`src/rtl/sseg_pkg.sv`:
```
`default_nettype none
// ============================================================================
// Module      : sseg_pkg
// Description : Shared constants for the seven-segment scanner: the hex glyph
//               table (active-low {g,f,e,d,c,b,a}), the blank pattern and the
//               brightness field width.
// Revision    : 1.0 - initial release
// ============================================================================
package sseg_pkg;

    localparam int         BRIGHT_W  = 4;
    localparam logic [6:0] SEG_BLANK = 7'h7F;

    // Entry n is the active-low glyph for hex digit n (lower-case b and d).
    // Listed from F down to 0 so that index 0 lands on the rightmost element.
    localparam logic [15:0][6:0] SEG_PATTERNS = {
        7'h0E,  // F
        7'h06,  // E
        7'h21,  // d
        7'h46,  // C
        7'h03,  // b
        7'h08,  // A
        7'h10,  // 9
        7'h00,  // 8
        7'h78,  // 7
        7'h02,  // 6
        7'h12,  // 5
        7'h19,  // 4
        7'h30,  // 3
        7'h24,  // 2
        7'h79,  // 1
        7'h40   // 0
    };

endpackage
`default_nettype wire

```
`src/rtl/hex_to_sseg.sv`:
```
`default_nettype none
// ============================================================================
// Module      : hex_to_sseg
// Description : Combinational hex nibble to seven-segment decoder.
// Ports       : nib_i   [3:0] - hex value to display
//               seg_n_o [6:0] - active-low segments {g,f,e,d,c,b,a}
// Revision    : 1.0 - initial release
// ============================================================================
module hex_to_sseg
    import sseg_pkg::*;
(
    input  logic [3:0] nib_i,
    output logic [6:0] seg_n_o
);

    always_comb begin
        seg_n_o = SEG_PATTERNS[nib_i];
    end

endmodule
`default_nettype wire

```
`src/rtl/seg_scan_mux.sv`:
```
`default_nettype none
// ============================================================================
// Module      : seg_scan_mux
// Description : Time-multiplexed common-anode seven-segment scanner with a
//               per-frame input snapshot, digit enable mask, decimal points,
//               PWM brightness and a blank window at every digit change.
// Ports       : clk          - system clock
//               rst_n        - asynchronous active-low reset
//               data_i       - packed hex nibbles, nibble k drives digit k
//               dp_i         - decimal point per digit, 1 = lit
//               en_i         - digit enable, 0 = digit dark
//               bright_i     - brightness, 0 = off .. 15 = maximum
//               an_n         - anodes, active-low
//               seg_n        - segments {g,f,e,d,c,b,a}, active-low
//               dp_n         - decimal point, active-low
//               frame_start  - one-cycle pulse as a new snapshot takes effect
// Revision    : 1.0 - initial release
// ============================================================================
module seg_scan_mux
    import sseg_pkg::*;
#(
    parameter int NUM_DIGITS = 4,
    parameter int DIV_W      = 16,
    parameter int BLANK_CYC  = 64
) (
    input  logic                    clk,
    input  logic                    rst_n,
    input  logic [4*NUM_DIGITS-1:0] data_i,
    input  logic [NUM_DIGITS-1:0]   dp_i,
    input  logic [NUM_DIGITS-1:0]   en_i,
    input  logic [BRIGHT_W-1:0]     bright_i,
    output logic [NUM_DIGITS-1:0]   an_n,
    output logic [6:0]              seg_n,
    output logic                    dp_n,
    output logic                    frame_start
);

    localparam int                    IDX_W   = $clog2(NUM_DIGITS);
    localparam logic [IDX_W-1:0]      IDX_TOP = IDX_W'(NUM_DIGITS - 1);
    localparam logic [DIV_W-1:0]      BLANK_C = DIV_W'(BLANK_CYC);
    localparam logic [NUM_DIGITS-1:0] AN_OFF  = '1;

    // Scan state
    logic [DIV_W-1:0]        cnt_q, cnt_d;
    logic [IDX_W-1:0]        idx_q, idx_d;

    // Per-frame snapshot of the user inputs
    logic [4*NUM_DIGITS-1:0] data_q;
    logic [NUM_DIGITS-1:0]   dp_q;
    logic [NUM_DIGITS-1:0]   en_q;
    logic [BRIGHT_W-1:0]     bright_q;

    // Output registers
    logic [NUM_DIGITS-1:0]   an_n_q, an_n_d;
    logic [6:0]              seg_n_q, seg_n_d;
    logic                    dp_n_q, dp_n_d;
    logic                    frame_start_q;

    logic                    cnt_max;
    logic                    boundary;
    logic                    lit;
    logic                    active;
    logic [3:0]              nib;
    logic [6:0]              seg_dec;

    assign cnt_max  = &cnt_q;
    assign boundary = cnt_max && (idx_q == '0);

    // The blank window at the start of every slot keeps adjacent anodes from
    // overlapping; the PWM compare uses the top nibble of the slot counter.
    assign lit    = (cnt_q >= BLANK_C) && (cnt_q[DIV_W-1 -: BRIGHT_W] < bright_q);
    assign active = lit && en_q[idx_q];
    assign nib    = data_q[{idx_q, 2'b00} +: 4];

    hex_to_sseg u_dec (
        .nib_i   (nib),
        .seg_n_o (seg_dec)
    );

    always_comb begin
        cnt_d = cnt_q + 1'b1;
        idx_d = idx_q;
        if (cnt_max) begin
            idx_d = (idx_q == '0) ? IDX_TOP : idx_q - 1'b1;
        end
    end

    always_comb begin
        an_n_d  = AN_OFF;
        seg_n_d = SEG_BLANK;
        dp_n_d  = 1'b1;
        if (active) begin
            an_n_d  = ~(NUM_DIGITS'(1) << idx_q);
            seg_n_d = seg_dec;
            dp_n_d  = ~dp_q[idx_q];
        end
    end

    always_ff @(posedge clk or negedge rst_n) begin
        if (!rst_n) begin
            cnt_q         <= '0;
            idx_q         <= IDX_TOP;
            data_q        <= '0;
            dp_q          <= '0;
            en_q          <= '0;
            bright_q      <= '0;
            an_n_q        <= AN_OFF;
            seg_n_q       <= SEG_BLANK;
            dp_n_q        <= 1'b1;
            frame_start_q <= 1'b0;
        end else begin
            cnt_q         <= cnt_d;
            idx_q         <= idx_d;
            an_n_q        <= an_n_d;
            seg_n_q       <= seg_n_d;
            dp_n_q        <= dp_n_d;
            frame_start_q <= boundary;
            // Inputs are sampled only here so a frame never mixes old and new data.
            if (boundary) begin
                data_q   <= data_i;
                dp_q     <= dp_i;
                en_q     <= en_i;
                bright_q <= bright_i;
            end
        end
    end

    assign an_n        = an_n_q;
    assign seg_n       = seg_n_q;
    assign dp_n        = dp_n_q;
    assign frame_start = frame_start_q;

endmodule
`default_nettype wire

```
`config.mk`:
```
export PLATFORM = asap7
export DESIGN_NAME = seg_scan_mux
export DESIGN_NICKNAME = d
export VERILOG_FILES = /design/src/rtl/sseg_pkg.sv /design/src/rtl/hex_to_sseg.sv /design/src/rtl/seg_scan_mux.sv
export SDC_FILE = /design/constraint.sdc
export NUM_CORES = 1
export LEC_CHECK = 0
export BUFFER_PORTS_ARGS = -buffer_cell BUFx4_ASAP7_75t_R
export CAP_MARGIN = 25
export CELL_PAD_IN_SITES_DETAIL_PLACEMENT = 0
export CELL_PAD_IN_SITES_GLOBAL_PLACEMENT = 1
export CORE_MARGIN = 1.5
export CORE_UTILIZATION = 25
export CORNER = TC
export CTS_BUF_LIST = BUFx4_ASAP7_75t_R BUFx8_ASAP7_75t_R
export DETAILED_ROUTE_END_ITERATION = 7
export PLACE_DENSITY = 0.55
export SLEW_MARGIN = 20
export SYNTH_ARGS = -nofsm -noshare
export SYNTH_HDL_FRONTEND = slang
export SYNTH_SLANG_ARGS = --single-unit
```
`constraint.sdc`:
```
# times in ps, capacitances in fF
create_clock -name clk -period 550 [get_ports clk]
set_input_delay 55 -clock clk [delete_from_list [all_inputs] [get_ports clk]]
set_output_delay 55 -clock clk [all_outputs]
set_load 2 [all_outputs]
```
`asap7_excerpts/config.mk`:
```
# Some lines of asap7/config.mk
# A value set with ?= is a default, which the design's own settings replace.
export DONT_USE_CELLS          = *x1p*_ASAP7* *xp*_ASAP7*
export DONT_USE_CELLS          += SDF* ICG*
export IO_PLACER_H             ?= M4
export IO_PLACER_V             ?= M5
export MIN_ROUTING_LAYER       ?= M2
export MIN_CLK_ROUTING_LAYER   ?= M4
export MAX_ROUTING_LAYER       ?= M7
```
`asap7_excerpts/tech.lef`:
```
# Some lines of asap7/lef/asap7_tech_1x_201209.lef
LAYER M1
  TYPE ROUTING ;
  DIRECTION VERTICAL ;
  PITCH 0.036 ;
  WIDTH 0.018 ;
END M1
LAYER M2
  TYPE ROUTING ;
  DIRECTION HORIZONTAL ;
  WIDTH 0.018 ;
  PITCH 0.045 0.036 ;
END M2
LAYER M3
  TYPE ROUTING ;
  DIRECTION VERTICAL ;
  PITCH 0.036 ;
  WIDTH 0.018 ;
END M3
LAYER M4
  TYPE ROUTING ;
  DIRECTION HORIZONTAL ;
  PITCH 0.048 ;
  WIDTH 0.024 ;
END M4
LAYER M5
  TYPE ROUTING ;
  DIRECTION VERTICAL ;
  PITCH 0.048 ;
  WIDTH 0.024 ;
END M5
LAYER M6
  TYPE ROUTING ;
  DIRECTION HORIZONTAL ;
  PITCH 0.064 ;
  WIDTH 0.032 ;
END M6
LAYER M7
  TYPE ROUTING ;
  DIRECTION VERTICAL ;
  PITCH 0.064 ;
  WIDTH 0.032 ;
  TYPE ROUTING ;
  DIRECTION VERTICAL ;
END M7
# Some lines of asap7/lef/asap7sc7p5t_28_R_1x_220121a.lef
SITE asap7sc7p5t
  CLASS CORE ;
  SIZE 0.054 BY 0.270 ;
END asap7sc7p5t
```
`asap7_excerpts/setRC.tcl`:
```
# Some lines of asap7/setRC.tcl
# kohm/um and fF/um, for estimates until the routed wires are extracted.
set_layer_rc -layer M2 -resistance 4.62311E-02 -capacitance 1.84542E-01
set_layer_rc -layer M3 -resistance 3.63251E-02 -capacitance 1.53955E-01
set_layer_rc -layer M4 -resistance 2.03083E-02 -capacitance 1.89434E-01
set_layer_rc -layer M5 -resistance 1.93005E-02 -capacitance 1.71593E-01
set_layer_rc -layer M6 -resistance 1.18619E-02 -capacitance 1.76146E-01
set_layer_rc -layer M7 -resistance 1.25311E-02 -capacitance 1.47030E-01
set_wire_rc -signal -resistance 3.23151E-02 -capacitance 1.73323E-01
set_wire_rc -clock -resistance 5.13971E-02 -capacitance 1.44549E-01
```
`asap7_excerpts/cells.lib`:
```
/* Excerpt of the cell library that the flow read, with its values unchanged. Cells: for some kinds
   of gate, the type with the most instances after synthesis of the first run. It also covers part
   of the worst setup path after layout of the first run. Some of that path's arcs have their delay
   table, in full. Of an arc's conditions, only those that set its delay on the path are kept. All
   files have the units and conditions of the first. Everything else is left out. */
/* asap7/lib/NLDM/asap7sc7p5t_AO_RVT_TT_nldm_211120.lib.gz */
library (asap7sc7p5t_AO_RVT_TT_nldm_211120) {
  delay_model : table_lookup;
  capacitive_load_unit (1,ff);
  leakage_power_unit : "1pW";
  time_unit : "1ps";
  voltage_unit : "1V";
  input_threshold_pct_fall : 50;
  input_threshold_pct_rise : 50;
  nom_temperature : 25;
  nom_voltage : 0.7;
  output_threshold_pct_fall : 50;
  output_threshold_pct_rise : 50;
  slew_lower_threshold_pct_fall : 10;
  slew_lower_threshold_pct_rise : 10;
  slew_upper_threshold_pct_fall : 90;
  slew_upper_threshold_pct_rise : 90;
  operating_conditions (PVT_0P7V_25C) {
    process : 1;
    temperature : 25;
    voltage : 0.7;
  }
  lu_table_template (delay_template_7x7_x1) {
    variable_1 : input_net_transition;
    variable_2 : total_output_net_capacitance;
  }
  cell (AO21x1_ASAP7_75t_R) {
    area : 0.08748;
    leakage_power () {
      value : 121.333;
    }
    pin (Y) {
      direction : output;
      function : "(A1 * A2) + (B)";
      timing () {
        related_pin : "B";
        timing_sense : positive_unate;
        timing_type : combinational;
        when : "(!A1 * A2)";
        cell_rise (delay_template_7x7_x1) {
          index_1 ("5, 10, 20, 40, 80, 160, 320");
          index_2 ("0.72, 1.44, 2.88, 5.76, 11.52, 23.04, 46.08");
          values ( \
            "13.7514, 16.8361, 22.6744, 34.1131, 56.8478, 102.229, 192.947", \
            "15.5146, 18.6053, 24.4576, 35.9069, 58.6537, 104.035, 194.757", \
            "18.483, 21.5831, 27.4473, 38.9215, 61.6826, 107.088, 197.803", \
            "22.6296, 25.7789, 31.7062, 43.225, 65.9805, 111.4, 202.116", \
            "28.2606, 31.4882, 37.377, 48.9099, 71.7842, 117.224, 207.939", \
            "35.554, 38.9825, 44.9759, 56.4801, 79.2972, 124.937, 215.767", \
            "44.4972, 48.3504, 54.6345, 66.1689, 88.9844, 134.457, 225.524" \
          );
        }
      }
    }
    pin (A1) {
      direction : input;
      capacitance : 0.556025;
      rise_capacitance : 0.556025;
      fall_capacitance : 0.547479;
    }
    pin (A2) {
      direction : input;
      capacitance : 0.57002;
      rise_capacitance : 0.57002;
      fall_capacitance : 0.56961;
    }
    pin (B) {
      direction : input;
      capacitance : 0.570737;
      rise_capacitance : 0.56451;
      fall_capacitance : 0.570737;
    }
  }
}
/* asap7/lib/NLDM/asap7sc7p5t_INVBUF_RVT_TT_nldm_220122.lib.gz */
library (asap7sc7p5t_INVBUF_RVT_TT_nldm_211120) {
  lu_table_template (delay_template_7x7_x1) {
    variable_1 : input_net_transition;
    variable_2 : total_output_net_capacitance;
  }
  cell (INVx1_ASAP7_75t_R) {
    area : 0.04374;
    leakage_power () {
      value : 51.1588;
    }
    pin (Y) {
      direction : output;
      function : "!A";
    }
    pin (A) {
      direction : input;
      capacitance : 0.619928;
      rise_capacitance : 0.619928;
      fall_capacitance : 0.619647;
    }
  }
  cell (INVx2_ASAP7_75t_R) {
    area : 0.05832;
    pin (Y) {
      direction : output;
      function : "!A";
      timing () {
        related_pin : "A";
        timing_sense : negative_unate;
        timing_type : combinational;
        cell_rise (delay_template_7x7_x1) {
          index_1 ("5, 10, 20, 40, 80, 160, 320");
          index_2 ("1.44, 2.88, 5.76, 11.52, 23.04, 46.08, 92.16");
          values ( \
            "6.49347, 9.41474, 15.2047, 26.5584, 49.3146, 94.8683, 185.85", \
            "8.27935, 11.1874, 16.9408, 28.3718, 51.0889, 96.5722, 187.521", \
            "11.0707, 14.8192, 20.7805, 32.1129, 54.7735, 100.292, 191.147", \
            "14.8689, 20.0835, 27.8112, 39.6002, 62.1793, 107.58, 198.812", \
            "20.0249, 27.2426, 38.1003, 53.869, 77.4781, 122.866, 213.88", \
            "27.0267, 36.9854, 52.263, 74.0819, 105.708, 153.744, 243.782", \
            "36.7686, 50.5268, 71.2707, 101.886, 145.512, 209.626, 305.512" \
          );
        }
      }
    }
    pin (A) {
      direction : input;
      capacitance : 1.19281;
      rise_capacitance : 1.19281;
      fall_capacitance : 1.19161;
    }
  }
}
/* asap7/lib/NLDM/asap7sc7p5t_SEQ_RVT_TT_nldm_220123.lib */
library (asap7sc7p5t_SEQ_RVT_TT_nldm_220123) {
  cell (DFFASRHQNx1_ASAP7_75t_R) {
    area : 0.37908;
    leakage_power () {
      value : 288.555;
    }
    pin (QN) {
      direction : output;
      function : "IQN";
    }
    pin (CLK) {
      direction : input;
      capacitance : 0.462899;
      rise_capacitance : 0.462899;
      fall_capacitance : 0.461096;
    }
    pin (D) {
      direction : input;
      capacitance : 0.561679;
      rise_capacitance : 0.561679;
      fall_capacitance : 0.558755;
    }
    pin (RESETN) {
      direction : input;
      capacitance : 0.73979;
      rise_capacitance : 0.73979;
      fall_capacitance : 0.737324;
    }
    pin (SETN) {
      direction : input;
      capacitance : 1.07945;
      rise_capacitance : 1.07724;
      fall_capacitance : 1.07945;
    }
    ff (IQN,IQNN) {
      clear : "!SETN";
      clocked_on : "CLK";
      next_state : "!D";
      preset : "!RESETN";
    }
  }
}
/* asap7/lib/NLDM/asap7sc7p5t_SIMPLE_RVT_TT_nldm_211120.lib.gz */
library (asap7sc7p5t_SIMPLE_RVT_TT_nldm_211120) {
  lu_table_template (delay_template_7x7_x1) {
    variable_1 : input_net_transition;
    variable_2 : total_output_net_capacitance;
  }
  cell (AND2x2_ASAP7_75t_R) {
    area : 0.08748;
    leakage_power () {
      value : 149.786;
    }
    pin (Y) {
      direction : output;
      function : "(A * B)";
    }
    pin (A) {
      direction : input;
      capacitance : 0.483326;
      rise_capacitance : 0.483326;
      fall_capacitance : 0.470103;
    }
    pin (B) {
      direction : input;
      capacitance : 0.526322;
      rise_capacitance : 0.526025;
      fall_capacitance : 0.526322;
    }
  }
  cell (NOR2x1_ASAP7_75t_R) {
    area : 0.08748;
    leakage_power () {
      value : 82.0628;
    }
    pin (Y) {
      direction : output;
      function : "(!A * !B)";
    }
    pin (A) {
      direction : input;
      capacitance : 1.00136;
      rise_capacitance : 0.963743;
      fall_capacitance : 1.00136;
    }
    pin (B) {
      direction : input;
      capacitance : 1.01718;
      rise_capacitance : 1.01718;
      fall_capacitance : 1.01471;
    }
  }
  cell (OR5x1_ASAP7_75t_R) {
    area : 0.11664;
    pin (Y) {
      direction : output;
      function : "(A) + (B) + (C) + (D) + (E)";
      timing () {
        related_pin : "E";
        timing_sense : positive_unate;
        timing_type : combinational;
        cell_fall (delay_template_7x7_x1) {
          index_1 ("5, 10, 20, 40, 80, 160, 320");
          index_2 ("0.72, 1.44, 2.88, 5.76, 11.52, 23.04, 46.08");
          values ( \
            "45.4282, 49.9858, 57.2298, 69.0952, 89.6148, 127.793, 202.651", \
            "46.5301, 51.051, 58.3369, 70.1981, 90.7104, 128.885, 203.747", \
            "48.4148, 52.9409, 60.2208, 72.0801, 92.6114, 130.787, 205.631", \
            "51.6454, 56.1852, 63.4548, 75.3126, 95.836, 134.026, 208.878", \
            "56.4926, 61.1164, 68.4875, 80.4544, 101.062, 139.182, 214.048", \
            "62.7173, 67.5539, 75.1443, 87.3886, 108.389, 146.953, 221.826", \
            "71.0968, 76.2651, 84.3625, 97.1768, 118.579, 157.382, 232.573" \
          );
        }
      }
    }
    pin (A) {
      direction : input;
      capacitance : 0.516661;
      rise_capacitance : 0.516661;
      fall_capacitance : 0.515297;
    }
    pin (B) {
      direction : input;
      capacitance : 0.469667;
      rise_capacitance : 0.458156;
      fall_capacitance : 0.469667;
    }
    pin (C) {
      direction : input;
      capacitance : 0.468006;
      rise_capacitance : 0.456165;
      fall_capacitance : 0.468006;
    }
    pin (D) {
      direction : input;
      capacitance : 0.468636;
      rise_capacitance : 0.457041;
      fall_capacitance : 0.468636;
    }
    pin (E) {
      direction : input;
      capacitance : 0.505944;
      rise_capacitance : 0.493509;
      fall_capacitance : 0.505944;
    }
  }
}
```
Yosys cells after proc, flatten, opt, wreduce, memory -nomap -nowiden
Memory sizes are Yosys's and may differ from the RTL's.
Index checks and enable logic that the tools add are counted.
{"block": "classes", "order_cmp": 4, "n_shift": 2, "div": 0, "reduce_logical": 5, "add_sub_neg": 2, "n_eq_ne": 0, "bitwise": 2, "mul": 0, "muxes": 9}
{"operator": "16-bit by 1-bit adder with 16-bit output (second input constant)", "count": 1}
{"operator": "16-bit by 7-bit >= comparator with 1-bit output (second input constant)", "count": 1}
{"operator": "16-bit AND reduction", "count": 1}
{"operator": "16-bit by 5-bit indexed part select with 4-bit output", "count": 1}
{"operator": "7-bit two-way mux", "count": 2}
{"operator": "4-bit by 5-bit less-than comparator with 1-bit output (second input constant)", "count": 1}
{"operator": "1-bit binary-select mux with 2-bit select", "count": 2}
{"operator": "4-bit less-than comparator", "count": 1}
{"operator": "4-bit two-way mux", "count": 1}
{"operator": "4-bit NOT", "count": 1}
{"operator": "1-bit by 2-bit left shift with 4-bit output (first input constant)", "count": 1}
{"operator": "1-bit logical AND", "count": 3}
{"operator": "2-bit by 3-bit less-than comparator with 1-bit output (second input constant)", "count": 1}
{"operator": "1-bit two-way mux", "count": 3}
{"operator": "2-bit zero test", "count": 1}
{"operator": "2-bit two-way mux", "count": 1}
{"operator": "2-bit by 1-bit subtractor with 2-bit output (second input constant)", "count": 1}
{"operator": "1-bit NOT", "count": 1}
{"block": "totals", "romBits": 112, "memories": 1, "wordCells": 35, "register_bits": 59, "latch_bits": 0, "ram_bits": 0, "inputBits": 30, "output_inout_bits": 13}
{"memory": "(no name shown)", "words": 16, "word_bits": 7, "read_ports": 1, "rd_clocked_by_memory_dff": 0, "wr": 0, "line_no": "hex_to_sseg.sv:17", "rtl": "seg_n_o = SEG_PATTERNS[nib_i];"}

Logic depth before layout (Yosys ltp)
Gate-level depths: netlist of the first run.
{"block": "logic_depth", "word_depth": 4, "mapped_depth": 9, "depth_no_buf": 7}

Hierarchy
From an unflattened synthesis of the first run, not the netlist that was laid out.
{"block": "unflattened", "hier_cells": 280, "area_unflattened_um2": 43.069}
{"mod": "seg_scan_mux", "area_per_inst_um2": 39.599, "seq_area_each_um2": 22.366, "n_inst": 1, "cells_per_inst": 244}
{"mod": "hex_to_sseg", "area_per_inst_um2": 3.470, "seq_area_each_um2": 0.000, "n_inst": 1, "cells_per_inst": 36}

Least setup slack after synthesis of the first run
Ideal clock, no wire load.
{"block": "synth_timing", "path_kind": "reg2reg", "start": "register cnt_q[0]", "end": "register bright_q[2]", "setup_time_ps": 19.1, "arrival_time_ps": 367.7, "t_required_ps": 530.9, "synth_period_minus_slack_ps": 386.8, "path_stages_with_launch": 9, "slack_ps": 163.2, "n_path_buf": 1, "path_cell_list": "DFFASRHQNx1 -> OR5x1 -> OR5x1 -> OR4x1 -> OR3x1 -> INVx2 -> BUFx3 -> AND2x2 -> AO21x1"}
{"block": "synth_between", "elab_chain_len": 2}
{"element": "start, declared", "line_no": "seg_scan_mux.sv:44", "rtl": "logic [DIV_W-1:0] cnt_q, cnt_d;"}
{"element": "start signal, assigned", "line_no": "seg_scan_mux.sv:112", "rtl": "cnt_q <= cnt_d;"}
{"element": "16-bit AND reduction", "line_no": "seg_scan_mux.sv:66", "rtl": "assign cnt_max = &cnt_q;"}
{"element": "1-bit logical AND", "line_no": "seg_scan_mux.sv:67", "rtl": "assign boundary = cnt_max && (idx_q == '0);"}
{"element": "end signal, assigned", "line_no": "seg_scan_mux.sv:123", "rtl": "bright_q <= bright_i;"}
{"element": "end, declared", "line_no": "seg_scan_mux.sv:51", "rtl": "logic [BRIGHT_W-1:0] bright_q;"}
No other way between the ends.
A chain may end at the register's enable or synchronous reset.

Worst setup path after layout of the first run
{"block": "layout_timing", "start": "register cnt_q[0]", "end": "register dp_q[1]"}
{"block": "layout_between", "elab_chain_len": 2}
{"element": "16-bit AND reduction", "line_no": "seg_scan_mux.sv:66"}
{"element": "1-bit logical AND", "line_no": "seg_scan_mux.sv:67"}
{"element": "end signal, assigned", "line_no": "seg_scan_mux.sv:121", "rtl": "dp_q <= dp_i;"}
{"element": "end, declared", "line_no": "seg_scan_mux.sv:49", "rtl": "logic [NUM_DIGITS-1:0] dp_q;"}
No other way between the ends.

The excerpt's cells in the synthesized netlist of the first run
{"cell_type": "DFFASRHQNx1", "count": 59, "total_area_um2": 22.366}
{"cell_type": "AO21x1", "count": 34, "total_area_um2": 2.974}
{"cell_type": "INVx1", "count": 31, "total_area_um2": 1.356}
{"cell_type": "AND2x2", "count": 24, "total_area_um2": 2.100}
{"cell_type": "NOR2x1", "count": 20, "total_area_um2": 1.750}
{"cell_type": "OR5x1", "count": 2, "total_area_um2": 0.233}
{"cell_type": "INVx2", "count": 1, "total_area_um2": 0.058}
{"cell_type": "other types (20)", "count": 103, "total_area_um2": 11.052}
{"cell_type": "all cells", "count": 274, "total_area_um2": 41.888}

Worst setup path after layout of the first run, arc by arc
With extracted wires. A load is pins plus wire; the timer also models wire resistance, so a delay can differ from the table's value at that load.
{"block": "layout_path_start", "path_kind": "reg2reg", "launch_clk_at_ps": 61.9}
{"cell_type": "DFFASRHQNx1", "arc": "CLK to QN", "edge_in_out": "rise to fall", "input_wire_delay_ps": 0.0, "input_transition_ps": 21.2, "load_fF": 4.02, "cell_delay_ps": 77.8, "t_out_ps": 139.7}
{"cell_type": "OR5x1", "arc": "E to Y", "edge_in_out": "fall to fall", "input_wire_delay_ps": 0.3, "input_transition_ps": 47.2, "load_fF": 3.51, "cell_delay_ps": 66.8, "t_out_ps": 206.8}
{"cell_type": "OR5x1", "arc": "E to Y", "edge_in_out": "fall to fall", "input_wire_delay_ps": 0.4, "input_transition_ps": 37.0, "load_fF": 3.37, "cell_delay_ps": 64.9, "t_out_ps": 272.0}
{"cell_type": "OR4x1", "arc": "D to Y", "edge_in_out": "fall to fall", "input_wire_delay_ps": 0.2, "input_transition_ps": 35.9, "load_fF": 4.16, "cell_delay_ps": 57.6, "t_out_ps": 329.9}
{"cell_type": "OR3x1", "arc": "A to Y", "edge_in_out": "fall to fall", "input_wire_delay_ps": 0.4, "input_transition_ps": 39.2, "load_fF": 1.93, "cell_delay_ps": 40.6, "t_out_ps": 370.8}
{"cell_type": "INVx2", "arc": "A to Y", "edge_in_out": "fall to rise", "input_wire_delay_ps": 0.1, "input_transition_ps": 20.9, "load_fF": 31.70, "cell_delay_ps": 66.1, "t_out_ps": 437.1}
{"cell_type": "AND2x2", "arc": "B to Y", "edge_in_out": "rise to rise", "input_wire_delay_ps": 12.7, "input_transition_ps": 158.0, "load_fF": 0.68, "cell_delay_ps": 42.5, "t_out_ps": 492.2}
{"cell_type": "AO21x1", "arc": "B to Y", "edge_in_out": "rise to rise", "input_wire_delay_ps": 0.0, "input_transition_ps": 13.3, "load_fF": 0.61, "cell_delay_ps": 16.0, "t_out_ps": 508.3}
{"block": "layout_capture", "arrival_time_ps": 508.3, "t_required_ps": 598.2, "slack_ps": 89.9}

==> results of run 1 <==
cell usage after synthesis (5+ instances only):
cell type	n
AND2x2	24
AND4x1	5
AO21x1	34
BUFx2	6
DFFASRHQNx1	59
INVx1	31
NAND2x1	13
NOR2x1	20
OA211x2	9
OA21x2	7
OR2x2	11
OR3x1	11
OR4x1	6
XOR2x2	10
layer usage:
metal / wire [um] / track usage, %
M4: 60 / 1.98
M5: 45 / 1.86
M6: 0 / 0
M7: 0 / 0
M3: 323 / 6.40
M2: 352 / 9.26
through the flow:
step / hold slack (ps) / util (%) / power [W]
CTS: 15.2 / 31.7 / 0.000175
detailed placement: 60.2 / 30.8 / 0.0000917
global route: 12.8 / 31.7 / 0.000180
floorplan: 28.3 / - / 0.0000833
finish: 17.9 / 31.7 / 0.000172
global placement: 58.4 / 30.8 / 0.0000917
sequential cells by signal, indices dropped and copies added, names as in the netlist:
name / count
data_q: 16
en_q: 4
cnt_q: 16
dp_q: 4
idx_q: 2
frame_start: 1
seg_n: 7
dp_n: 1
bright_q: 4
an_n: 4
cells by family after synthesis:
family,count (synthesis)
AO/OA/AOI/OAI,60
XOR/XNOR,14
adder cells (fa/ha/maj),1
buffers and inverters,44
flip-flops,59
other,1
AND/OR/NAND/NOR,95
worst min path at each step:
stage                                   from             endpoint  slack, ps  cells past startpoint
final                                en_i[0]  en_q[0]$_DFFE_PN0P_         18                      2
after global routing                 en_i[0]  en_q[0]$_DFFE_PN0P_         13                      2
after CTS                            dp_i[3]  dp_q[3]$_DFFE_PN0P_         15                      2
after detailed placement  cnt_q[0]$_DFF_PN0_   cnt_q[0]$_DFF_PN0_         60                      0
after global placement    cnt_q[0]$_DFF_PN0_   cnt_q[0]$_DFF_PN0_         58                      0
after floorplan                        rst_n    an_n[0]$_DFF_PN1_         28                      0
report_power, final:
part / leakage [nW] / switching (W) / total, W / internal (W)
combinational: 31.8 / 0.00000616 / 0.0000109 / 0.00000474
sequential: 9.29 / 0 / 0.0000782 / 0.0000782
clock: 1.55 / 0.0000473 / 0.0000830 / 0.0000357
layout make-up:
type | instances | area [um^2] | share of cell area, %
clock buffer | 10 | 1.02 | 1.97
clock inverter | 6 | 0.379 | 0.730
inverter | 32 | 1.41 | 2.72
multi-input combinational | 170 | 17.0 | 32.7
sequential | 59 | 22.4 | 43.1
tap | 94 | 2.74 | 5.28
tie | 59 | 2.58 | 4.97
timing repair buffer | 44 | 4.46 | 8.59
placed cells by master, fill, tap and decap left out, types with 5 or more instances in the layout:
cell | synthesis | routed
OR4x1 | 6 | 6
AND4x1 | 5 | 5
XOR2x2 | 10 | 10
NAND2x1 | 13 | 13
AO21x1 | 34 | 34
DFFASRHQNx1 | 59 | 59
OA21x2 | 7 | 7
INVx1 | 31 | 31
OR3x1 | 11 | 11
NOR2x1 | 20 | 20
INVx2 | 1 | 5
OR2x2 | 11 | 11
TIEHIx1 | 1 | 59
AND2x2 | 24 | 24
OA211x2 | 9 | 9
BUFx4 | 0 | 52
==> summary.txt, run 1 <==
Setup path
  – WS Path Type: flop to flop
  – RR Endpoint: dp_q[1]$_DFFE_PN0P_
  – Reg-to-Reg Start: cnt_q[0]$_DFF_PN0_
  – CP Data Arrival Time: 508 ps
  – CP bufs+invs: 1
  – Reg2reg setup slack: 90 ps
  – CP max FO: 38
  – Critical path depth: 7
  – CP startpoint kind: flop
  – Critical path origin: cnt_q[0]$_DFF_PN0_
  – CP required: 598 ps
  – R2R depth: 7
  – Cells along the critical path: OR5x1 -> OR5x1 -> OR4x1 -> OR3x1 -> INVx2 -> AND2x2 -> AO21x1
  – CP max stage cell: DFFASRHQNx1
  – CP top delay family: simple AND/OR/NAND/NOR gates
  – Worst setup path endpoint: dp_q[1]$_DFFE_PN0P_
  – Crit-path max cell delay: 78 ps
  – Crit end category: flop
  – Most Frequent Cell on Critical Path: OR5x1

Yosys
  – Async SR Flop Fraction: between 90% and 100%
  – Compound-gate portion of the synthesized area: 14.4%
  – Synth top area share: 53.4%
  – Largest family of logic cells by synthesized area: simple AND/OR/NAND/NOR gates
  – Netlist cell types: 27
  – Synthesized flop and latch total: 59
  – Syn_area_per_cell: 0.153 um^2
  – Post-synthesis sequential area ratio: 53.4%
  – Post-synthesis simple-gate area fraction: 20.4%
  – Largest area contributor in the netlist: DFFASRHQNx1
  – Area contributors post-synth: DFFASRHQNx1 (53%), AO21x1 (7.1%), AND2x2 (5.0%)
  – YS warnings: 1
  – Area share of fa/ha/maj cells after synthesis: 0.313%
  – Syn Inst Count: 274
  – Ys flop type: DFFASRHQNx1
  – XOR/XNOR share of the synthesized area: 5.36%
  – Synthesized area: 41.9 um^2

Timing
  – RSZ-0062 raised after global routing: no
  – Total negative slack: 0 ps
  – Pins Over Slew Limit: 0
  – Fmax: 2.17 GHz
  – Worst Skew: approximately 4.4 ps
  – Slew headroom: 49.3%
  – Crit share post-route: 83.7%
  – Setup ws final: about 90 ps
  – Tightest Pin Transition: 162 ps
  – Final min period: 460 ps
  – Hold Fails Final Rpt: 0
  – Final setup viols: 0

Placed design
  – Post-DP HPWL: 553 um
  – DP Area: approximately 51 um^2
  – PortBufs: between 40 and 50
  – Placed Cells: roughly 460
  – Setup WS pre-CTS: 93.9 ps
  – Routability cong.: 0.502

Routing
  – Final ANT Viol Nets: 0
  – Via count: 2,640
  – Drt total wl: 781 um
  – Vias per cell: 5.57
  – Initial DRC Count: between 70 and 80
  – WL per Instance: 1.65 um
  – DRC viols: 0
  – Initial DRT Pass Iterations: 3

Floorplan
  – Initial Utilization: 25.6%
  – # rows: 47
  – Die area: 254 um^2
  – Area of the core: 164 um^2
  – Io pins: 43
  – Die H: 15.9 um
  – Chip Width: 15.9 um

Clocking
  – Num CTS Buffers: 9
  – CTS H-tree lvls: 3
  – Clock sink count: 59
  – Hold-fix buffers at CTS: 0
  – Clock Latency Late Sink: 63 ps
  – CTS tree: done
  – Cts repair resizes: 0
  – Clk slew on worst S/H paths: between 20 and 25 ps
  – Clock Path Buffers: 2
  – Post-CTS Setup Bufs: 0
  – Clk Tree Root Cell: BUFx4

Global route
  – Global-route wire length before repair: 1220 um
  – Total congestion overflow: 0
  – Vias in the first global route: 2,400
  – Pin count of the biggest net entering global routing: 60
  – Global Route Usage Sum: 3.92%

Final layout
  – Area grow syn2layout: 23.9%
  – Share of cells above drive strength 1: between 30% and 40%
  – Final Non-Filler Cells: about 470
  – Number of diodes: 0
  – Final instance area: 51.9 um^2
  – Fin nets: 405
  – Fillcell total: 814

Power and ir drop
  – PD cells: 3320 nW/um^2
  – Max VDD drop: 0.000854 V
  – Leak: 42.6 nW

Min path
  – Hold WC Path Type: input port to flop

Run status
  – Status: finished, final reports clean

Job
  – Max Cap Viol: 0
Note: power is estimated with default switching activity, not from simulation.
==> run 2, diff against run 1 <==
==> constraint.sdc (replaced) <==
# times in ps, capacitances in fF
create_clock -name clk -period 425 [get_ports clk]
set_input_delay 42.5 -clock clk [delete_from_list [all_inputs] [get_ports clk]]
set_output_delay 42.5 -clock clk [all_outputs]
set_load 2 [all_outputs]
==> summary.txt, run 2 (synthesis results as in run 1) <==
Placed design
  – Routability cong.: 0.493 (-1.8%)
  – Post-DP HPWL: 569 um (+2.9%)
  – PortBufs: 42 (unchanged)

Job
  – Max Cap Viol: 0 (unchanged)

Clocking
  – Clk slew on worst S/H paths: 22 ps (about the same)
  – Clock Latency Late Sink: 63 ps (about the same)
  – Clock sink count: 59 (unchanged)
  – Clk Tree Root Cell: BUFx4
  – CTS tree: done
  – CTS H-tree lvls: 3 (unchanged)
  – Num CTS Buffers: 9 (unchanged)
  – Clock Path Buffers: 2 (unchanged)

Setup path
  – CP required: 470 ps (-128 ps)
  – WS Path Type: flop to flop
  – CP Data Arrival Time: 451 ps (-57 ps)
  – CP max FO: 18 (-53%)
  – Crit end category: flop
  – CP startpoint kind: flop

Routing
  – DRT M2 WL: 346 um (-1.7%)
  – Final ANT Viol Nets: 0 (unchanged)
  – Via count: 2,689 (+1.9%)
  – Initial DRT Pass Iterations: 3 (unchanged)
  – DRC viols: 0 (unchanged)
  – WL per Instance: 1.66 um (+0.86%)
  – Initial DRC Count: 62 (-21%)
  – Drt total wl: 801 um (+2.6%)
  – WL M3: 355 um (+9.9%)
  – Vias per cell: 5.58 (+0.17%)
  – M4 wire length: 57 um (-5.0%)

Global route
  – Total congestion overflow: 0 (unchanged)
  – Vias in the first global route: 2,576 (+7.3%)
  – Pin count of the biggest net entering global routing: 60 (unchanged)
  – Global Route Usage Sum: 4.12% (+0.20 points)
  – Global-route wire length before repair: 1300 um (+6.5%)

Timing
  – Hold Fails Final Rpt: 0 (unchanged)
  – Crit share post-route: 95.6% (+12 points)
  – Total negative slack: 0 ps (unchanged)
  – Worst Skew: 3.70 ps (-0.708 ps)
  – Final min period: 406 ps (-53.7 ps)
  – Fmax: 2.46 GHz (+13%)
  – RSZ-0062 raised after global routing: no
  – Slew headroom: 50.7% (+1.4 points)
  – Pins Over Slew Limit: 0 (unchanged)
  – Final setup viols: 0 (unchanged)
  – Tightest Pin Transition: 158 ps (-4.54 ps)

Floorplan
  – Area of the core: 164 um^2 (unchanged)
  – Chip Width: 15.9 um (unchanged)
  – Io pins: 43 (unchanged)
  – # rows: 47 (unchanged)
  – Die H: 15.9 um (unchanged)
  – Initial Utilization: 25.6% (unchanged)
  – Die area: 254 um^2 (unchanged)

Final layout
  – Most frequent cells in the layout: DFFASRHQNx1 (59), TIEHIx1 (59), BUFx4 (51)
  – Share of cells above drive strength 1: 34.8% (+1.4 points)
  – Fillcell total: 791 (-2.8%)
  – Fin nets: 413 (+2.0%)
  – Number of diodes: 0 (unchanged)
  – Area grow syn2layout: 26.0%

Power and ir drop
  – Leak: 44.4 nW (+4.1%)
  – Max VDD drop: 0.000993 V (+16%)
  – PD cells: 4420 nW/um^2 (+33%)
  – Total power: 0.000233 W (+36%)

Run status
  – Status: finished, final reports clean

Min path
  – Hold WC Path Type: input port to flop
==> run 2: cell types whose count changed in the layout (fill, tap and decap cells not counted), moves of 2 or more <==
cell,change
INVx2,-3
BUFx3,+5
BUFx2,+2
INVx4,+2
==> run 2: routing by layer <==
metal	vias up	GRT usage (%)	part of all wire, %
M1	1060	-	-
M2	1504	9.56	43
M3	93	7.08	44
M4	32	1.93	7.1
M5	0	1.81	5.2
M6	0	0	0
M7	-	0	0
==> run 2: worst paths after layout <==
path,start,end,slack (ps),depth (start not counted)
hold reg to reg,cnt_q[0]$_DFF_PN0_,cnt_q[0]$_DFF_PN0_,69,1
min in group asynchronous,rst_n,data_q[4]$_DFFE_PN0P_,7,1
max in group asynchronous,rst_n,dp_n$_DFF_PN1_,343,1
hold / removal,dp_i[0],dp_q[0]$_DFFE_PN0P_,6,2
setup reg to reg,cnt_q[2]$_DFF_PN0_,data_q[0]$_DFFE_PN0P_,19,8
setup / recovery,cnt_q[2]$_DFF_PN0_,data_q[0]$_DFFE_PN0P_,19,8
==> run 2: cell type report <==
| class | instances | area (um^2) | area share, % |
|---|---|---|---|
| Tap cell | 94 | 2.74 | 5.19 |
| Inverter | 32 | 1.41 | 2.68 |
| Tie cell | 59 | 2.58 | 4.89 |
| Clock buffer | 10 | 1.09 | 2.07 |
| Timing Repair Buffer | 52 | 5.16 | 9.78 |
| Multi-Input combinational cell | 170 | 17.0 | 32.1 |
| Sequential cell | 59 | 22.4 | 42.4 |
| Clock inverter | 6 | 0.481 | 0.911 |
==> run 2: what timing repair did <==
item,4_1_cts,5_1_grt
endpoints found under the hold margin,0,2
setup buffers,0,1
gates resized for setup,0,1
hold buffers,0,2
endpoints found under the setup margin,0,3
==> run 2: worst max-delay path, cell delays in order, from the launching register on <==
cell and delay [ps]:
DFFASRHQNx1 67, OR5x1 62, OR5x1 65, OR4x1 57, OR3x1 40, INVx2 12, BUFx3 35, AND2x2 29
AO21x1 16
==> run 2: metrics by stage <==
step                      cells  setup WS, ps  cell area, um^2  utilization [%]  hold slack [ps]
after global placement      463          20.4             51.0             31.1             69.6
after global routing        482          3.80             52.8             32.2            0.251
after CTS                   479          12.4             52.5             32.1             2.88
final                       482          18.5             52.8             32.2             5.82
after floorplan             332          38.2             44.4                -             15.8
after detailed placement    463          17.7             51.0             31.1             69.1
==> run 2: report_power, final <==
group | switching, W | total (W) | internal [W]
Combinational | 0.00000809 | 0.0000145 | 0.00000637
Clock | 0.0000659 | 0.000118 | 0.0000518
Sequential | 0 | 0.000101 | 0.000101
Total | 0.0000740 | 0.000233 | 0.000159
==> run 3, diff against run 2 <==
--- a/config.mk
+++ b/config.mk
@@ -9,6 +9,7 @@
 export CAP_MARGIN = 25
 export CELL_PAD_IN_SITES_DETAIL_PLACEMENT = 0
 export CELL_PAD_IN_SITES_GLOBAL_PLACEMENT = 1
+export CORE_ASPECT_RATIO = 0.9
 export CORE_MARGIN = 1.5
 export CORE_UTILIZATION = 25
 export CORNER = TC
==> summary.txt, run 3 (synthesis results as in run 1) <==
Global route
  – Global-route wire length before repair: 1340 um (+2.9%)
  – Global Route Usage Sum: 4.27% (+0.15 points)
  – Pin count of the biggest net entering global routing: 60 (unchanged)
  – Vias in the first global route: 2,559 (-0.66%)
  – Total congestion overflow: 0 (unchanged)

Routing
  – Initial DRC Count: 93 (+50%)
  – Highest metal used: M5
  – Vias per cell: 5.60 (+0.42%)
  – DRT M2 WL: 379 um (+9.5%)
  – DRC viols: 0 (unchanged)
  – Initial DRT Pass Iterations: 3 (unchanged)
  – WL M3: 346 um (-2.5%)
  – Final ANT Viol Nets: 0 (unchanged)
  – WL per Instance: 1.73 um (+4.1%)
  – Drt total wl: 830 um (+3.6%)
  – M4 wire length: 64 um (+12%)
  – Via count: 2,689 (unchanged)

Clocking
  – Num CTS Buffers: 9 (unchanged)
  – Cts repair resizes: 0 (unchanged)
  – Clk slew on worst S/H paths: 21 ps (about the same)
  – Clk Tree Root Cell: BUFx4
  – CTS tree: done
  – CTS H-tree lvls: 3 (unchanged)
  – Clock Path Buffers: 2 (unchanged)
  – Clock Latency Late Sink: 63 ps (about the same)
  – Clock sink count: 59 (unchanged)

Setup path
  – CP max stage cell: DFFASRHQNx1
  – Most Frequent Cell on Critical Path: OR5x1
  – WS Path Type: flop to flop
  – Crit end category: flop
  – Reg-to-Reg Start: cnt_q[2]$_DFF_PN0_
  – Cells along the critical path: OR5x1 -> OR5x1 -> OR4x1 -> OR3x1 -> INVx2 -> BUFx3 -> AND2x2 -> AO21x1
  – Critical path origin: cnt_q[2]$_DFF_PN0_
  – CP Data Arrival Time: 448 ps (-3 ps)
  – CP bufs+invs: 2 (unchanged)
  – CP required: 469 ps (about the same)
  – CP top delay family: simple AND/OR/NAND/NOR gates
  – CP startpoint kind: flop
  – Reg2reg setup slack: 21 ps (+2 ps)
  – CP max FO: 11 (-7)
  – Crit-path max cell delay: 70 ps (+3 ps)

Floorplan
  – # rows: 45 (-4.3%)
  – Area of the core: 165 um^2 (+0.95%)
  – Initial Utilization: 25.3% (-0.24 points)
  – Io pins: 43 (unchanged)
  – Chip Width: 16.6 um (+4.4%)
  – Die area: 254 um^2 (about the same)
  – Die H: 15.3 um (-4.2%)

Final layout
  – Final instance area: 52.8 um^2 (about the same)
  – Final Non-Filler Cells: 480 (-0.41%)
  – Share of cells above drive strength 1: 35.1% (+0.33 points)
  – Number of diodes: 0 (unchanged)
  – Fin nets: 415 (+0.48%)
  – Most frequent cells in the layout: DFFASRHQNx1 (59), TIEHIx1 (59), BUFx4 (52)
  – Area grow syn2layout: 26.1% (about the same)

Min path
  – Hold WC Path Type: input port to flop
  – Hold Path Origin: data_i[8]

Power and ir drop
  – Reg power frac: 43.6% (+0.3 points)
  – Clock share of power: 50.0% (-0.4 points)
  – Max VDD drop: 0.00101 V (+1.8%)
  – Comb power frac: 6.4% (+0.2 points)
  – Total power: 0.000232 W (-0.52%)
  – Switching power: 0.0000706 W (-4.5%)
  – Net Sw Frac: 30.4% (-1.3 points)
  – PD cells: 4390 nW/um^2 (-0.57%)
  – Cell Int Power: 0.000161 W (+1.3%)
  – Leak: 44.7 nW (+0.71%)

Timing
  – Hold Fails Final Rpt: 0 (unchanged)
  – Final setup viols: 0 (unchanged)
  – Crit share post-route: 95.1% (-0.59 points)
  – RSZ-0062 raised after global routing: no
  – Final min period: 404 ps (-2.50 ps)
  – Fmax: 2.48 GHz (+0.62%)
  – Tightest Pin Transition: 183 ps (+25.1 ps)
  – Pins Over Slew Limit: 0 (unchanged)
  – Worst Skew: 3.88 ps (+0.177 ps)
  – Total negative slack: 0 ps (unchanged)
  – Slew headroom: 42.8% (-7.8 points)

Placed design
  – Post-DP HPWL: 589 um (+3.4%)
  – Routability cong.: 0.516 (+4.6%)
  – Placed Cells: 461 (-0.43%)
  – DP Area: 51.1 um^2 (+0.23%)
  – PortBufs: 42 (unchanged)

Run status
  – Status: finished, final reports clean

Job
  – Max Cap Viol: 0 (unchanged)
[run 3: changes by cell type in the layout (fill, tap and decap cells not counted), sizes merged]
cell	change
BUF	+3
INV	-1
[run 3: metrics by stage]
stage | hold slack, ps | util [%] | setup WS (ps)
floorplan | 15.8 | - | 38.2
global placement | 69.2 | 30.9 | 29.0
detailed placement | 69.5 | 30.9 | 23.9
CTS | 2.33 | 31.8 | 18.9
global route | 0.398 | 31.9 | 7.80
finish | 5.91 | 31.9 | 21.0
[run 3: final cells by class]
| class | instances | area, um^2 |
|---|---|---|
| fill | 802 | 113 |
| inverter | 32 | 1.41 |
| tie | 59 | 2.58 |
| multi-input combinational | 170 | 17.0 |
| timing repair buffer | 54 | 5.35 |
| tap | 90 | 2.62 |
| clock buffer | 11 | 1.20 |
| clock inverter | 5 | 0.335 |
| sequential | 59 | 22.4 |
[run 3: power by group through the flow]
stage          combinational, W  clock [W]  sequential [W]
6_report              0.0000148   0.000116        0.000101
2_1_floorplan        0.00000342          0        0.000104
5_1_grt               0.0000161   0.000126        0.000101
3_5_place_dp          0.0000145          0        0.000104
4_1_cts               0.0000145   0.000120        0.000101
3_3_place_gp          0.0000146          0        0.000104
[run 3: metal layers]
layer,vias to the layer above,track usage (%)
M6,0,0
M1,1064,-
M2,1480,9.96
M7,-,0
M3,114,7.09
M4,31,1.88
M5,0,2.23
[run 3: repair_timing]
item	4_1_cts	5_1_grt
hold buffers	0	3
hold endpoints to repair	0	3
setup buffers	0	0
[run 3: final timing paths]
| path | endpoint | depth (start not counted) |
|---|---|---|
| max in group asynchronous | dp_n$_DFF_PN1_ | 1 |
| hold reg to reg | cnt_q[0]$_DFF_PN0_ | 1 |
| setup / recovery | data_q[5]$_DFFE_PN0P_ | 8 |
| min in group asynchronous | cnt_q[15]$_DFF_PN0_ | 1 |
| hold / removal | data_q[8]$_DFFE_PN0P_ | 2 |
| setup reg to reg | data_q[5]$_DFFE_PN0P_ | 8 |
